===== src/rtl/regfile_port_arbiter_if.sv =====
// Requester-side bus of the register-file port arbiter: request/grant handshake
// plus the tagged read-return channel.
interface regfile_port_arbiter_if #(
   parameter int NREQ = 4,
   parameter int DW   = 16,
   parameter int AW   = 3,
   parameter int IDW  = 2
);
   logic [NREQ-1:0]    req;
   logic [NREQ-1:0]    wr;
   logic [NREQ*AW-1:0] addr;
   logic [NREQ*DW-1:0] wdata;
   logic [NREQ-1:0]    gnt;
   logic [DW-1:0]      rdata;
   logic               rvalid;
   logic [IDW-1:0]     rid;

   modport master (output req, wr, addr, wdata, input gnt, rdata, rvalid, rid);
   modport slave  (input req, wr, addr, wdata, output gnt, rdata, rvalid, rid);
endinterface


===== src/rtl/regfile_port_arbiter.sv =====
// Round-robin arbiter sharing an 8x16 register file between requesters:
// drives the read-mux select and load enables, and returns tagged read data.
module regfile_port_arbiter #(
   parameter int NREQ = 4,
   parameter int DW   = 16,
   parameter int AW   = 3,
   parameter int IDW  = 2
) (
   input  logic                  clk,
   input  logic                  rst_n,
   regfile_port_arbiter_if.slave bus,
   input  logic [DW-1:0]         y,
   output logic [AW-1:0]         s,
   output logic [(2**AW)-1:0]    we,
   output logic [DW-1:0]         din
);
   localparam int NREG = 2**AW;

   logic [IDW-1:0] ptr;
   logic [IDW-1:0] win;
   logic [IDW-1:0] idx;
   logic           found;
   logic [NREQ-1:0] elig;
   logic [AW-1:0]  win_addr;
   logic [DW-1:0]  win_wdata;
   logic           rd_pend;
   logic [IDW-1:0] rd_id;

   // The requester granted this cycle is masked so a held request is never
   // granted on two consecutive cycles.
   assign elig = bus.req & ~bus.gnt;

   always_comb begin
      win   = '0;
      idx   = '0;
      found = 1'b0;
      for (int k = 0; k < NREQ; k++) begin
         idx = ptr + IDW'(k);
         if (!found && elig[idx]) begin
            win   = idx;
            found = 1'b1;
         end
      end
   end

   assign win_addr  = bus.addr[win*AW +: AW];
   assign win_wdata = bus.wdata[win*DW +: DW];

   always_ff @(posedge clk) begin
      if (!rst_n) begin
         bus.gnt    <= '0;
         s          <= '0;
         we         <= '0;
         din        <= '0;
         bus.rdata  <= '0;
         bus.rvalid <= 1'b0;
         bus.rid    <= '0;
         ptr        <= '0;
         rd_pend    <= 1'b0;
         rd_id      <= '0;
      end else begin
         if (found) begin
            bus.gnt <= NREQ'(1) << win;
            s       <= win_addr;
            if (bus.wr[win]) begin
               we  <= NREG'(1) << win_addr;
               din <= win_wdata;
            end else begin
               we  <= '0;
            end
            ptr     <= win + IDW'(1);
            rd_pend <= ~bus.wr[win];
            rd_id   <= win;
         end else begin
            bus.gnt <= '0;
            we      <= '0;
            rd_pend <= 1'b0;
         end

         // Read capture happens one edge after the grant, once the mux has settled
         // on the new select (and any write from the prior cycle has landed).
         if (rd_pend) begin
            bus.rdata  <= y;
            bus.rid    <= rd_id;
            bus.rvalid <= 1'b1;
         end else begin
            bus.rvalid <= 1'b0;
         end
      end
   end
endmodule

===== src/flat_wrapper.sv =====
// flat-port wrapper written by rule: the top's interface ports become plain ports
module regfile_port_arbiter_flat 
#(
   parameter int NREQ = 4,
   parameter int DW   = 16,
   parameter int AW   = 3,
   parameter int IDW  = 2
)
  (clk, rst_n, y, s, we, din, bus_req, bus_wr, bus_addr, bus_wdata, bus_gnt, bus_rdata, bus_rvalid, bus_rid);
  regfile_port_arbiter_if #(.NREQ(NREQ), .DW(DW), .AW(AW), .IDW(IDW)) bus_i ();
  input  logic clk;
  input  logic rst_n;
  input  logic [DW-1:0] y;
  output logic [AW-1:0] s;
  output logic [(2**AW)-1:0] we;
  output logic [DW-1:0] din;
  input wire logic [$bits(bus_i.req)-1:0] bus_req;
  input wire logic [$bits(bus_i.wr)-1:0] bus_wr;
  input wire logic [$bits(bus_i.addr)-1:0] bus_addr;
  input wire logic [$bits(bus_i.wdata)-1:0] bus_wdata;
  output wire logic [$bits(bus_i.gnt)-1:0] bus_gnt;
  output wire logic [$bits(bus_i.rdata)-1:0] bus_rdata;
  output wire logic [$bits(bus_i.rvalid)-1:0] bus_rvalid;
  output wire logic [$bits(bus_i.rid)-1:0] bus_rid;
  assign bus_i.req = bus_req;
  assign bus_i.wr = bus_wr;
  assign bus_i.addr = bus_addr;
  assign bus_i.wdata = bus_wdata;
  assign bus_gnt = bus_i.gnt;
  assign bus_rdata = bus_i.rdata;
  assign bus_rvalid = bus_i.rvalid;
  assign bus_rid = bus_i.rid;
  regfile_port_arbiter #(.NREQ(NREQ), .DW(DW), .AW(AW), .IDW(IDW)) u_core (.clk(clk), .rst_n(rst_n), .bus(bus_i), .y(y), .s(s), .we(we), .din(din));
endmodule

===== config.mk =====
export PLATFORM = ihp-sg13g2
export DESIGN_NAME = regfile_port_arbiter_flat
export DESIGN_NICKNAME = d
export VERILOG_FILES = /design/src/rtl/regfile_port_arbiter_if.sv /design/src/rtl/regfile_port_arbiter.sv /design/src/flat_wrapper.sv
export SDC_FILE = /design/constraint.sdc
export NUM_CORES = 1
export LEC_CHECK = 0
export BUFFER_PORTS_ARGS = -buffer_cell sg13g2_buf_2
export CORE_ASPECT_RATIO = 2
export CORE_MARGIN = 17
export CORE_UTILIZATION = 44
export DETAILED_ROUTE_END_ITERATION = 6
export GPL_ROUTABILITY_DRIVEN = 0
export PLACE_DENSITY = 0.77
export SETUP_SLACK_MARGIN = 0.5
export SLEW_MARGIN = 20
export SYNTH_ARGS = -nofsm -noshare
export SYNTH_HDL_FRONTEND = slang
export SYNTH_SLANG_ARGS = --single-unit

===== constraint.sdc =====
create_clock -name clk -period 1.45 [get_ports clk]
set_clock_uncertainty 0.2 [all_clocks]
set_input_delay 0.2175 -clock clk [delete_from_list [all_inputs] [get_ports clk]]
set_output_delay 0.2175 -clock clk [all_outputs]
set_load 0.01 [all_outputs]

# After elaboration in Yosys (flattened, before gate mapping)
# Cells that the tools add are included.
# W data, S select, Z words.
[classes] n_addsub=4 n_mul=1 magnitude_cmp=5 shift=4 n_mux=19 bitwise=3 n_reduce_logical=9
[op_table] operator="$shiftx A64 B7 Y16" count=1
[op_table] operator="$lt A2 B3 Y1 const B" count=5
[op_table] operator="$shiftx A12 B5 Y3" count=1
[op_table] operator="$bmux W1 S2" count=5
[op_table] operator="$mux W1" count=10
[op_table] operator="$mux W2" count=4
[op_table] operator="$shl A1 B3 Y8 const A" count=1
[op_table] operator="$add A2 B1 Y2 const B" count=2
[op_table] operator="$add A2 B2 Y2 const B" count=2
[op_table] operator="$and A4 B4 Y4" count=1
[op_table] operator="$mul A2 B2 Y4 const B" count=1
[op_table] operator="$not A4 Y4" count=1
[op_table] operator="$reduce_and A2 Y1" count=2
[op_table] operator="$shl A1 B2 Y4 const A" count=1
[op_table] operator="$logic_and A1 B1 Y1" count=3
[op_table] operator="$logic_not A1 Y1" count=3
[op_table] operator="$reduce_and A3 Y1" count=1
[op_table] operator="$not A1 Y1" count=1
[word_totals] register_bits=55 in_bits=102 output_inout_bits=50 word_cells=55

# Logic depth before layout (Yosys ltp)
# Gate-level depths: netlist (run 1).
[logic_depth] word_depth=17 depth_mapped=10 ltp_nobuf=6

# Worst setup path before layout (run 1)
# OpenSTA, ideal clock, no wires.
[synth_path] path_kind="input to register" startpoint="in bus_req[3]" endpoint="reg u_core.din[10]" setup_ns=0.127 arrival_ns=1.235 t_required_ns=1.123 path_slack_ns=-0.112 path_stages=10 path_buffers=4 cell_sequence="nor2b_1 -> o21ai_1 -> a21oi_1 -> buf_4 -> mux4_1 -> buf_4 -> and2_1 -> buf_8 -> buf_8 -> o21ai_1"
[synth_via] elab_chain_cells=16 elab_cells_between_ends=27 cone_classes="1 x shift; 18 x mux; 1 x bitwise; 7 x reduce/logical"
[synth_rtl] item="start, declared" line="flat_wrapper.sv:17" text="input wire logic [$bits(bus_i.req)-1:0] bus_req;"
[synth_rtl] item="$and A4 B4 Y4 *" line="regfile_port_arbiter.sv:31" text="assign elig = bus.req & ~bus.gnt;"
[synth_rtl] item="branches (longest 15 deep; another with $bmux W1 S2)"
[synth_rtl] item="end signal, assigned" line="regfile_port_arbiter.sv:67" text="din <= win_wdata;"
[synth_rtl] item="end, declared" line="regfile_port_arbiter.sv:15" text="output logic [DW-1:0] din"
# Every way passes the cells marked *. The select of a mux whose other input is x is not followed.
# A chain may end at the register's enable or synchronous reset.

# Final worst setup path (run 1)
[layout_path] startpoint="reg, netlist name u_core.bus.gnt[0]" endpoint="reg u_core.din[6]"
[layout_via] elab_chain_cells=17 elab_cells_between_ends=28 cone_classes="1 x shift; 18 x mux; 2 x bitwise; 7 x reduce/logical"
[layout_rtl] item="$not A4 Y4 *" line="regfile_port_arbiter.sv:31"
[layout_rtl] item="$and A4 B4 Y4 *" line="regfile_port_arbiter.sv:31"
[layout_rtl] item="branches (longest 15 deep; another with $bmux W1 S2)"
# Marks and branches as above.

==> results.py, run 1 <==
metrics = {
    "outcome": {
        "status": "finished with violations",
        "violations": "setup timing",
    },
    "floorplanning": {
        "dieArea_um2": 21100,
        "n_tap_cell": 0,
        "die_x_um": 111,
        "initial_core_util_pct": 45.5,
        "num_rows": 40,
        "die_y_um": 189,
        "core_area_um2": 11600,
        "io-pin-count": 152,
    },
    "pwr": {
        "irDropWorstVdd_uv": 7840,
        "powerDensity_nw_per_um2": 767,
        "power_mw": 6.34,
        "p_leak_nw": 278,
    },
    "synth": {
        "ys_seq_area_share_pct": 51.0,
        "syn_avg_cell_area_um2": 20.6,
        "netlist_instances": 256,
        "synthMuxAreaShare_pct": 21.6,
        "synthXorXnorAreaFrac_pct": 0.275,
        "synth-compound-area-share_pct": 6.46,
        "netlist-cell-type-count": 25,
        "netlist_area_um2": 5280,
        "yosys.area_share.simple_pct": 15.6,
        "synth_comb_area_leader": "multiplexers",
        "ys_warn_count": 1,
        "synth_seq_cells": 55,
    },
    "route": {
        "ant_nets": 0,
        "vias": 2717,
        "wl_um": 13900,
        "wl_metal2_um": 8780,
        "drtIter0Drc": 180,
        "wl_metal3_um": 4820,
        "wl_per_cell_um": 26.1,
        "wl_metal4_um": 276,
        "dr.pass1.iters": 4,
        "remaining_drc_errors": 0,
        "viasPerCell": 5.11,
    },
    "min_path": {
        "min_from": "rst_n",
        "hold_path.class": "input pin to flip-flop",
        "whs_path_depth": 3,
    },
    "clock_tree": {
        "clock_sinks": 55,
        "cts_root_buf": "buf_8",
        "clk_latency_ps": 180,
        "clockBufferDepth": 2,
        "tritoncts": "built",
        "cts_buffers": 9,
        "cts.htree.levels": 3,
        "clk_pin_slew_ps": 30,
    },
    "setup_path": {
        "critPathTopFamily": "compound AO/OA/AOI/OAI gates",
        "regToRegStartpoint": "u_core.bus.gnt[0]",
        "max_stage_delay_ps": 230,
        "critical_path_buf_inv_count": 3,
        "crit_type": "flip-flop to flip-flop",
        "critPathLaunchType": "flip-flop",
        "cpMaxStageDelayCell": "mux4_1",
        "cp_max_fo": 4,
        "cp.depth": 9,
        "critPathMostFrequentCell": "buf_8",
        "arrival_ps": 1450,
        "crit_required_ps": 1290,
        "rr_worst_depth": 9,
        "critPathLaunch": "u_core.bus.gnt[0]",
        "crit_chain": "nand2b_1, o21ai_1, a21oi_2, buf_8, mux4_1, buf_8, buf_8, nand4_1, o21ai_1",
        "cp-end-kind": "flip-flop",
    },
    "timing": {
        "slew_headroom_pct": 91.1,
        "whs_ps": 70.4,
        "fin_crit_sh_pct": 111,
        "maxSlewViolCount": 0,
        "drv_fanout": 0,
        "setup_viol": 29,
        "clock.fmax_mhz": 621,
        "rsz0062_at_grt": "yes",
        "setup_ws_ps": -160,
        "hold_violations": 0,
        "min_period_ps": 1610,
        "tightest_slew_ps": 224,
    },
    "global_route": {
        "grt-ovfl-total": 0,
        "grt_usage_pct": 8.87,
        "grt_pass1_vias": 2741,
        "grt_pass1_wl_um": 20000,
        "grt_max_degree": 9,
        "antenna_found_initial": 0,
    },
    "job": {
        "drv_cap": 0,
    },
    "final_layout": {
        "areaGrowthSynthToFinish_pct": 56.4,
        "final_common_cell": "buf_2",
        "final_cell_mix": "buf_2 (157), tiehi (55), dfrbpq_1 (51)",
        "fin_cells": 532,
        "final_net_count": 629,
        "post-route-util_pct": 71.1,
        "design_area_um2": 8260,
        "diodes": 0,
        "drive_above_1_share_pct": 41.7,
    },
    "placed_design": {
        "post-dp-hpwl_um": 11100,
        "place_area_um2": 7370,
        "io_buffers": 151,
        "dp_cells": 496,
    },
}
[logic make-up after synthesis]
group | count (synthesis)
AO/OA/AOI/OAI | 37
other | 1
buffers and inverters | 29
flip-flops | 55
XOR/XNOR | 1
multiplexers | 42
AND/OR/NAND/NOR | 91
[worst reg2reg max path, stage by stage (launching register included)]
cell	delay (ps)
dfrbpq_1	180
nand2b_1	100
o21ai_1	150
a21oi_2	140
buf_8	110
mux4_1	230
buf_8	110
buf_8	70
nand4_1	120
o21ai_1	70
[repair_timing]
item	in CTS	in global routing
cloned	0	0
setup buffers	11	9
setup endpoints to repair	54	42
pin swaps	22	13
gates resized for setup	28	36
hold buffers	0	0
[path summary, 6_finish.rpt]
check / endpoint / slack [ps]
max: u_core.din[6] / -160
min: u_core.rd_id[0] / 70
max reg2reg: u_core.din[6] / -160
min reg2reg: u_core.s[2] / 90
[state kept, by name, summed over array words and instances (netlist names), 2 cells and up]
| register | cells |
|---|---|
| u_core.bus.rdata | 16 |
| u_core.we | 8 |
| u_core.rd_id | 2 |
| u_core.ptr | 2 |
| u_core.bus.rid | 2 |
| u_core.din | 16 |
| u_core.bus.gnt | 4 |
| u_core.s | 3 |
[final cells by class]
class	instances	area, µm²
inverter	8	56.2
tie	55	399
multi-input combinational	171	2420
fill	544	3360
clock inverter	1	5.44
clock buffer	15	256
timing repair buffer	227	2420
sequential	55	2700
[per-stage QoR]
stage	TNS, ps	setup slack, ps
finish	-3500	-160
global route	-6630	-289
CTS	-1630	-87.2
detailed placement	-4990	-230
global placement	-3650	-155
floorplan	-961	-89.6
[metal layers]
metal	vias to the layer above	part of all wire, %	global-route usage, %
Metal1	1485	-	-
Metal2	1170	63	26.4
Metal3	62	35	10.9
Metal4	0	2.0	0
Metal5	-	0	0
[where the power goes]
| part | switching, mW | internal, mW |
|---|---|---|
| Sequential | 0.134 | 2.58 |
| Clock | 0.366 | 0.506 |
| Combinational | 1.06 | 1.69 |
| Total | 1.56 | 4.78 |
[Yosys cell counts]
cell type | count | area (µm²)
dfrbpq_1 | 55 | 2690
nand2_1 | 24 | 174
mux2_1 | 23 | 417
o21ai_1 | 22 | 200
and2_1 | 21 | 191
mux4_1 | 19 | 724
nand4_1 | 17 | 185
a21oi_1 | 13 | 118
buf_1 | 12 | 87.1
inv_1 | 8 | 43.5
nand2b_1 | 6 | 54.4
nand3_1 | 5 | 45.4
nor2_1 | 5 | 36.3
nor2b_1 | 5 | 45.4
buf_2 | 4 | 36.3
and3_1 | 3 | 38.1
buf_4 | 3 | 43.5
buf_8 | 2 | 47.2
nand3b_1 | 2 | 25.4
nor3_1 | 2 | 18.1
a21o_1 | 1 | 12.7
a22oi_1 | 1 | 10.8
or2_1 | 1 | 9.07
tiehi | 1 | 7.26
xnor2_1 | 1 | 14.5
Note: power is estimated with default switching activity, not from simulation.
==> inputs of run 2 (changes only) <==
- CORE_MARGIN: 17 -> default
==> results.py, run 2 (synthesis gave the netlist of run 1 again) <==
metrics = {
    "setup_path": {
        "crit_chain": "nand2b_1, buf_2, o21ai_1, a22oi_1, buf_8, mux4_1, and2_2, buf_8, o21ai_1",
        "critical_path_buf_inv_count": 3,
        "arrival_ps": 1470,
        "crit_required_ps": 1290,
        "rr_worst_depth": 9,
        "cp_max_fo": 8,
        "max_stage_delay_ps": 190,
        "cp-end-kind": "flip-flop",
        "crit_type": "flip-flop to flip-flop",
        "r2r-end": "u_core.din[14]",
        "rrSetupSlack_ps": -170,
        "regToRegStartpoint": "u_core.bus.gnt[1]",
        "critPathLaunchType": "flip-flop",
        "critPathTopFamily": "compound AO/OA/AOI/OAI gates",
        "cpMaxStageDelayCell": "mux4_1",
    },
    "route": {
        "viasPerCell": 5.15,
        "dr.pass1.iters": 4,
        "vias": 2681,
        "wl_um": 13600,
        "ant_nets": 0,
        "drtIter0Drc": 265,
        "wl_per_cell_um": 26.1,
        "remaining_drc_errors": 0,
    },
    "floorplanning": {
        "core_area_um2": 11600,
        "num_rows": 40,
        "die_x_um": 112,
        "initial_core_util_pct": 45.5,
        "die_y_um": 190,
        "io-pin-count": 152,
        "dieArea_um2": 21400,
        "n_tap_cell": 0,
    },
    "clock_tree": {
        "cts.htree.levels": 3,
        "holdBufCountCts": 0,
        "clk_latency_ps": 180,
        "clockBufferDepth": 2,
        "clock_sinks": 55,
        "cts_root_buf": "buf_8",
        "clk_pin_slew_ps": 30,
        "cts_buffers": 9,
        "tritoncts": "built",
    },
    "final_layout": {
        "nFillCells": 566,
        "areaGrowthSynthToFinish_pct": 53.0,
        "final_net_count": 618,
        "final_common_cell": "buf_2",
        "diodes": 0,
        "largestRegisters": "u_core.bus.rdata (16), u_core.din (16), u_core.we (8)",
        "drive_above_1_share_pct": 42.6,
        "final_cell_mix": "buf_2 (160), tiehi (55), dfrbpq_1 (50)",
        "post-route-util_pct": 69.5,
    },
    "global_route": {
        "grt_pass1_vias": 2724,
        "antenna_found_initial": 0,
        "grt_pass1_wl_um": 20400,
        "grt_max_degree": 9,
        "grt_usage_pct": 8.97,
        "grt-ovfl-total": 0,
    },
    "outcome": {
        "status": "finished with violations",
        "violations": "setup timing",
    },
    "timing": {
        "setup_viol": 30,
        "tightest_slew_ps": 207,
        "clock.fmax_mhz": 617,
        "min_period_ps": 1620,
        "fin_crit_sh_pct": 112,
        "rsz0062_at_grt": "yes",
        "setup_ws_ps": -172,
        "slew_headroom_pct": 91.7,
        "hold_violations": 0,
        "drv_fanout": 0,
        "tns_ps": -4200,
        "maxSlewViolCount": 0,
    },
    "pwr": {
        "powerDensity_nw_per_um2": 765,
        "irDropWorstVdd_uv": 14000,
        "p_leak_nw": 281,
    },
    "placed_design": {
        "io_buffers": 151,
        "post-dp-hpwl_um": 11400,
    },
    "min_path": {
        "whs_path_depth": 2,
        "hold_path_end": "u_core.s[2]",
        "hold_path.class": "flip-flop to flip-flop",
        "min_from": "u_core.s[2]",
    },
    "job": {
        "drv_cap": 0,
    },
}
[run 2: cell types whose count changed in the layout (fill, tap and decap cells not counted), moves of 2 or more]
cell and change:
a21oi_1 -3, a21oi_2 +3, buf_1 -8, buf_2 +3, buf_8 -5, nand2b_1 +2
nand2b_2 -2
[run 2: tightest hold or removal path, cell delays in order (launching register included)]
cell      delay (ps)
dfrbpq_1         180
nand3_1           40
o21ai_1           40
[run 2: layout make-up]
class,instances,area (µm²),area share (%)
sequential,55,2700,33.5
multi-input combinational,171,2430,30.1
timing repair buffer,216,2220,27.5
tie,55,399,4.94
clock buffer,15,256,3.17
inverter,8,56.2,0.696
clock inverter,1,5.44,0.0674
[run 2: metrics by stage]
| step | hold slack, ps | power, mW | std cells | setup WS (ps) | area (µm²) |
|---|---|---|---|---|---|
| finish | 93.1 | 6.18 | 521 | -172 | 8080 |
| global route | 88.0 | 6.47 | 521 | -251 | 8080 |
| CTS | 92.7 | 6.09 | 519 | -134 | 7960 |
| detailed placement | 85.5 | 4.96 | 489 | -258 | 7380 |
| global placement | 78.8 | 4.88 | 489 | -159 | 7380 |
| floorplan | 73.5 | 4.19 | 310 | -89.6 | 5770 |
[run 2: routing by layer]
metal,up-vias,global-route usage (%),routed length [µm]
Metal5,-,0,0
Metal4,0,0.153,411
Metal3,84,10.8,4760
Metal2,1139,26.6,8450
Metal1,1458,-,-
[run 2: repair_timing]
| action | 4_1_cts | 5_1_grt |
|---|---|---|
| pin swaps | 28 | 20 |
| resized for setup | 40 | 16 |
| endpoints found under the hold margin | 0 | 0 |
| setup buffers | 14 | 2 |
| setup endpoints to repair | 50 | 44 |
[run 2: where the power goes]
| group | switching (mW) | internal (mW) | total [mW] |
|---|---|---|---|
| sequential | 0.128 | 2.58 | 2.71 |
| combinational | 1.03 | 1.56 | 2.59 |
| clock | 0.372 | 0.506 | 0.878 |
[run 2: worst max-delay path by stage]
stage                      startpoint        endpoint  slack [ps]  cells past startpoint
finish              u_core.bus.gnt[1]  u_core.din[14]        -170                      9
global route            u_core.ptr[0]    u_core.we[6]        -250                     12
CTS                 u_core.bus.gnt[0]   u_core.din[1]        -130                      8
detailed placement         bus_req[0]  u_core.din[14]        -260                      9
global placement           bus_req[3]   u_core.din[8]        -160                     10
floorplan                  bus_req[3]  u_core.din[10]         -90                     10
==> inputs of run 3 (changes only) <==
- ABC_AREA: default -> 1
- CORE_MARGIN: default -> 20
- CORE_UTILIZATION: 44 -> 46
==> results.py, run 3 <==
metrics = {
    "timing": {
        "slew_headroom_pct": 93.5,
        "fin_crit_sh_pct": 131,
        "setup_viol": 36,
        "min_period_ps": 1900,
        "clock.fmax_mhz": 525,
        "setup_ws_ps": -455,
        "tightest_slew_ps": 162,
        "rsz0062_at_grt": "yes",
        "drv_fanout": 0,
        "tns_ps": -12990,
        "hold_violations": 0,
        "maxSlewViolCount": 0,
    },
    "min_path": {
        "hold_path.class": "input pin to flip-flop",
    },
    "global_route": {
        "antenna_found_initial": 0,
        "grt-ovfl-total": 0,
        "grt_usage_pct": 8.98,
        "grt_pass1_wl_um": 25100,
        "grt_pass1_vias": 3854,
        "grt_max_degree": 9,
    },
    "route": {
        "wl_per_cell_um": 20.8,
        "dr.pass1.iters": 4,
        "ant_nets": 0,
        "remaining_drc_errors": 0,
        "wl_um": 16600,
        "viasPerCell": 4.87,
        "drtIter0Drc": 228,
        "vias": 3878,
    },
    "final_layout": {
        "final_net_count": 900,
        "final_cell_mix": "buf_2 (177), nor2_1 (86), nand2_1 (85)",
        "design_area_um2": 9230,
        "largestRegisters": "u_core.bus.rdata (16), u_core.din (16), u_core.we (8)",
        "areaGrowthSynthToFinish_pct": 47.3,
        "diodes": 0,
        "drive_above_1_share_pct": 31.1,
        "final_common_cell": "buf_2",
    },
    "setup_path": {
        "crit_required_ps": 1300,
        "cp_max_fo": 7,
        "cp-end-kind": "flip-flop",
        "arrival_ps": 1750,
        "crit_type": "flip-flop to flip-flop",
        "critPathLaunchType": "flip-flop",
    },
    "placed_design": {
        "place_area_um2": 8590,
        "io_buffers": 151,
        "pre_cts_ws_ps": -453,
        "post-dp-hpwl_um": 13600,
    },
    "synth": {
        "synth_seq_cells": 55,
        "ys.flop_type": "dfrbpq_1",
        "netlist_instances": 502,
        "synth_top_area_cell": "dfrbpq_1",
        "yosysMostFrequentCell": "nand2_1",
        "yosysTopAreaCellShare_pct": 43.0,
        "ys_warn_count": 1,
        "syn_avg_cell_area_um2": 12.5,
        "synthTopCellsByCount": "nand2_1 (100), nor2_1 (90), inv_1 (63)",
        "netlist_area_um2": 6270,
        "synth_area_leaders": "dfrbpq_1 (43%), nand2_1 (12%), nor2_1 (10%)",
        "netlist-cell-type-count": 21,
        "ys_seq_area_share_pct": 43.0,
    },
    "clock_tree": {
        "tritoncts": "built",
        "cts.htree.levels": 3,
        "cts_root_buf": "buf_8",
        "clk_latency_ps": 170,
        "clockBufferDepth": 2,
        "clock_sinks": 55,
        "clk_pin_slew_ps": 30,
        "cts_buffers": 9,
    },
    "outcome": {
        "status": "finished with violations",
        "violations": "setup timing",
    },
    "floorplanning": {
        "die_x_um": 123,
        "n_tap_cell": 0,
        "num_rows": 42,
        "die_y_um": 205,
        "initial_core_util_pct": 48.1,
        "io-pin-count": 152,
        "dieArea_um2": 25100,
        "core_area_um2": 13000,
    },
    "job": {
        "drv_cap": 0,
    },
}
## run 3: area by class of cell
class / count / area, µm²
multi-input cells: 350 / 2960
flip-flops and latches: 55 / 2700
clock buffers: 9 / 212
inverters: 65 / 374
clock inverters: 1 / 5.44
repair buffers: 262 / 2580
fillers: 674 / 3800
tie cells: 55 / 399
## run 3: timing repair
item                                   in CTS  in global routing
setup endpoints to repair                  40                 50
hold buffers                                2                  0
pin swaps                                  11                 12
resized for setup                          23                 33
setup buffers                               9                  6
endpoints found under the hold margin       2                  0
## run 3: through the flow
stage | hold WS [ps] | cells | utilization [%]
global route | -0.534 | 797 | 70.8
finish | 13.5 | 797 | 70.8
CTS | 0.260 | 791 | 69.1
detailed placement | 93.1 | 770 | 66.0
floorplan | 70.2 | 556 | -
global placement | 85.5 | 770 | 66.0
## run 3: metal layers
layer,track usage [%],routed length (µm),vias to the layer above
Metal1,-,-,2128
Metal2,25.2,9740,1671
Metal3,12.1,6250,79
Metal4,0.490,578,0
Metal5,0,0,-
## run 3: cell families after synthesis
kind of cell              Yosys count  share of synthesized area, %
and+or+nand+nor                   300                          38.2
buffers and inverters              96                          11.4
DFF                                55                          43.0
AOI/OAI and AO/OA                  49                          7.10
xor gates and xnor gates            1                         0.232
other                               1                         0.116
## run 3: path summary, 6_finish.rpt
check	endpoint	slack, ps	start	cells after the start
min	u_core.bus.rdata[6]	10	y[6]	3
max reg2reg	u_core.we[4]	-450	u_core.ptr[0]	14
min reg2reg	u_core.s[2]	100	u_core.s[2]	2
max	u_core.we[4]	-450	u_core.ptr[0]	14
## run 3: worst max-delay path, stage by stage (launching register included)
cell and delay [ps]:
dfrbpq_2 230, xnor2_1 130, buf_2 100, nand2_2 40
nand2_2 80, o21ai_1 170, nand2_2 110, buf_1 80
buf_2 80, nand2b_1 50, nand3_1 90, nand2_2 110
nand4_1 130, buf_4 120, nor2_1 60
Power of run 3 is left out: the tool's default activity adds up to more than one toggle a clock period on the data nets, which glitch-free logic cannot reach.
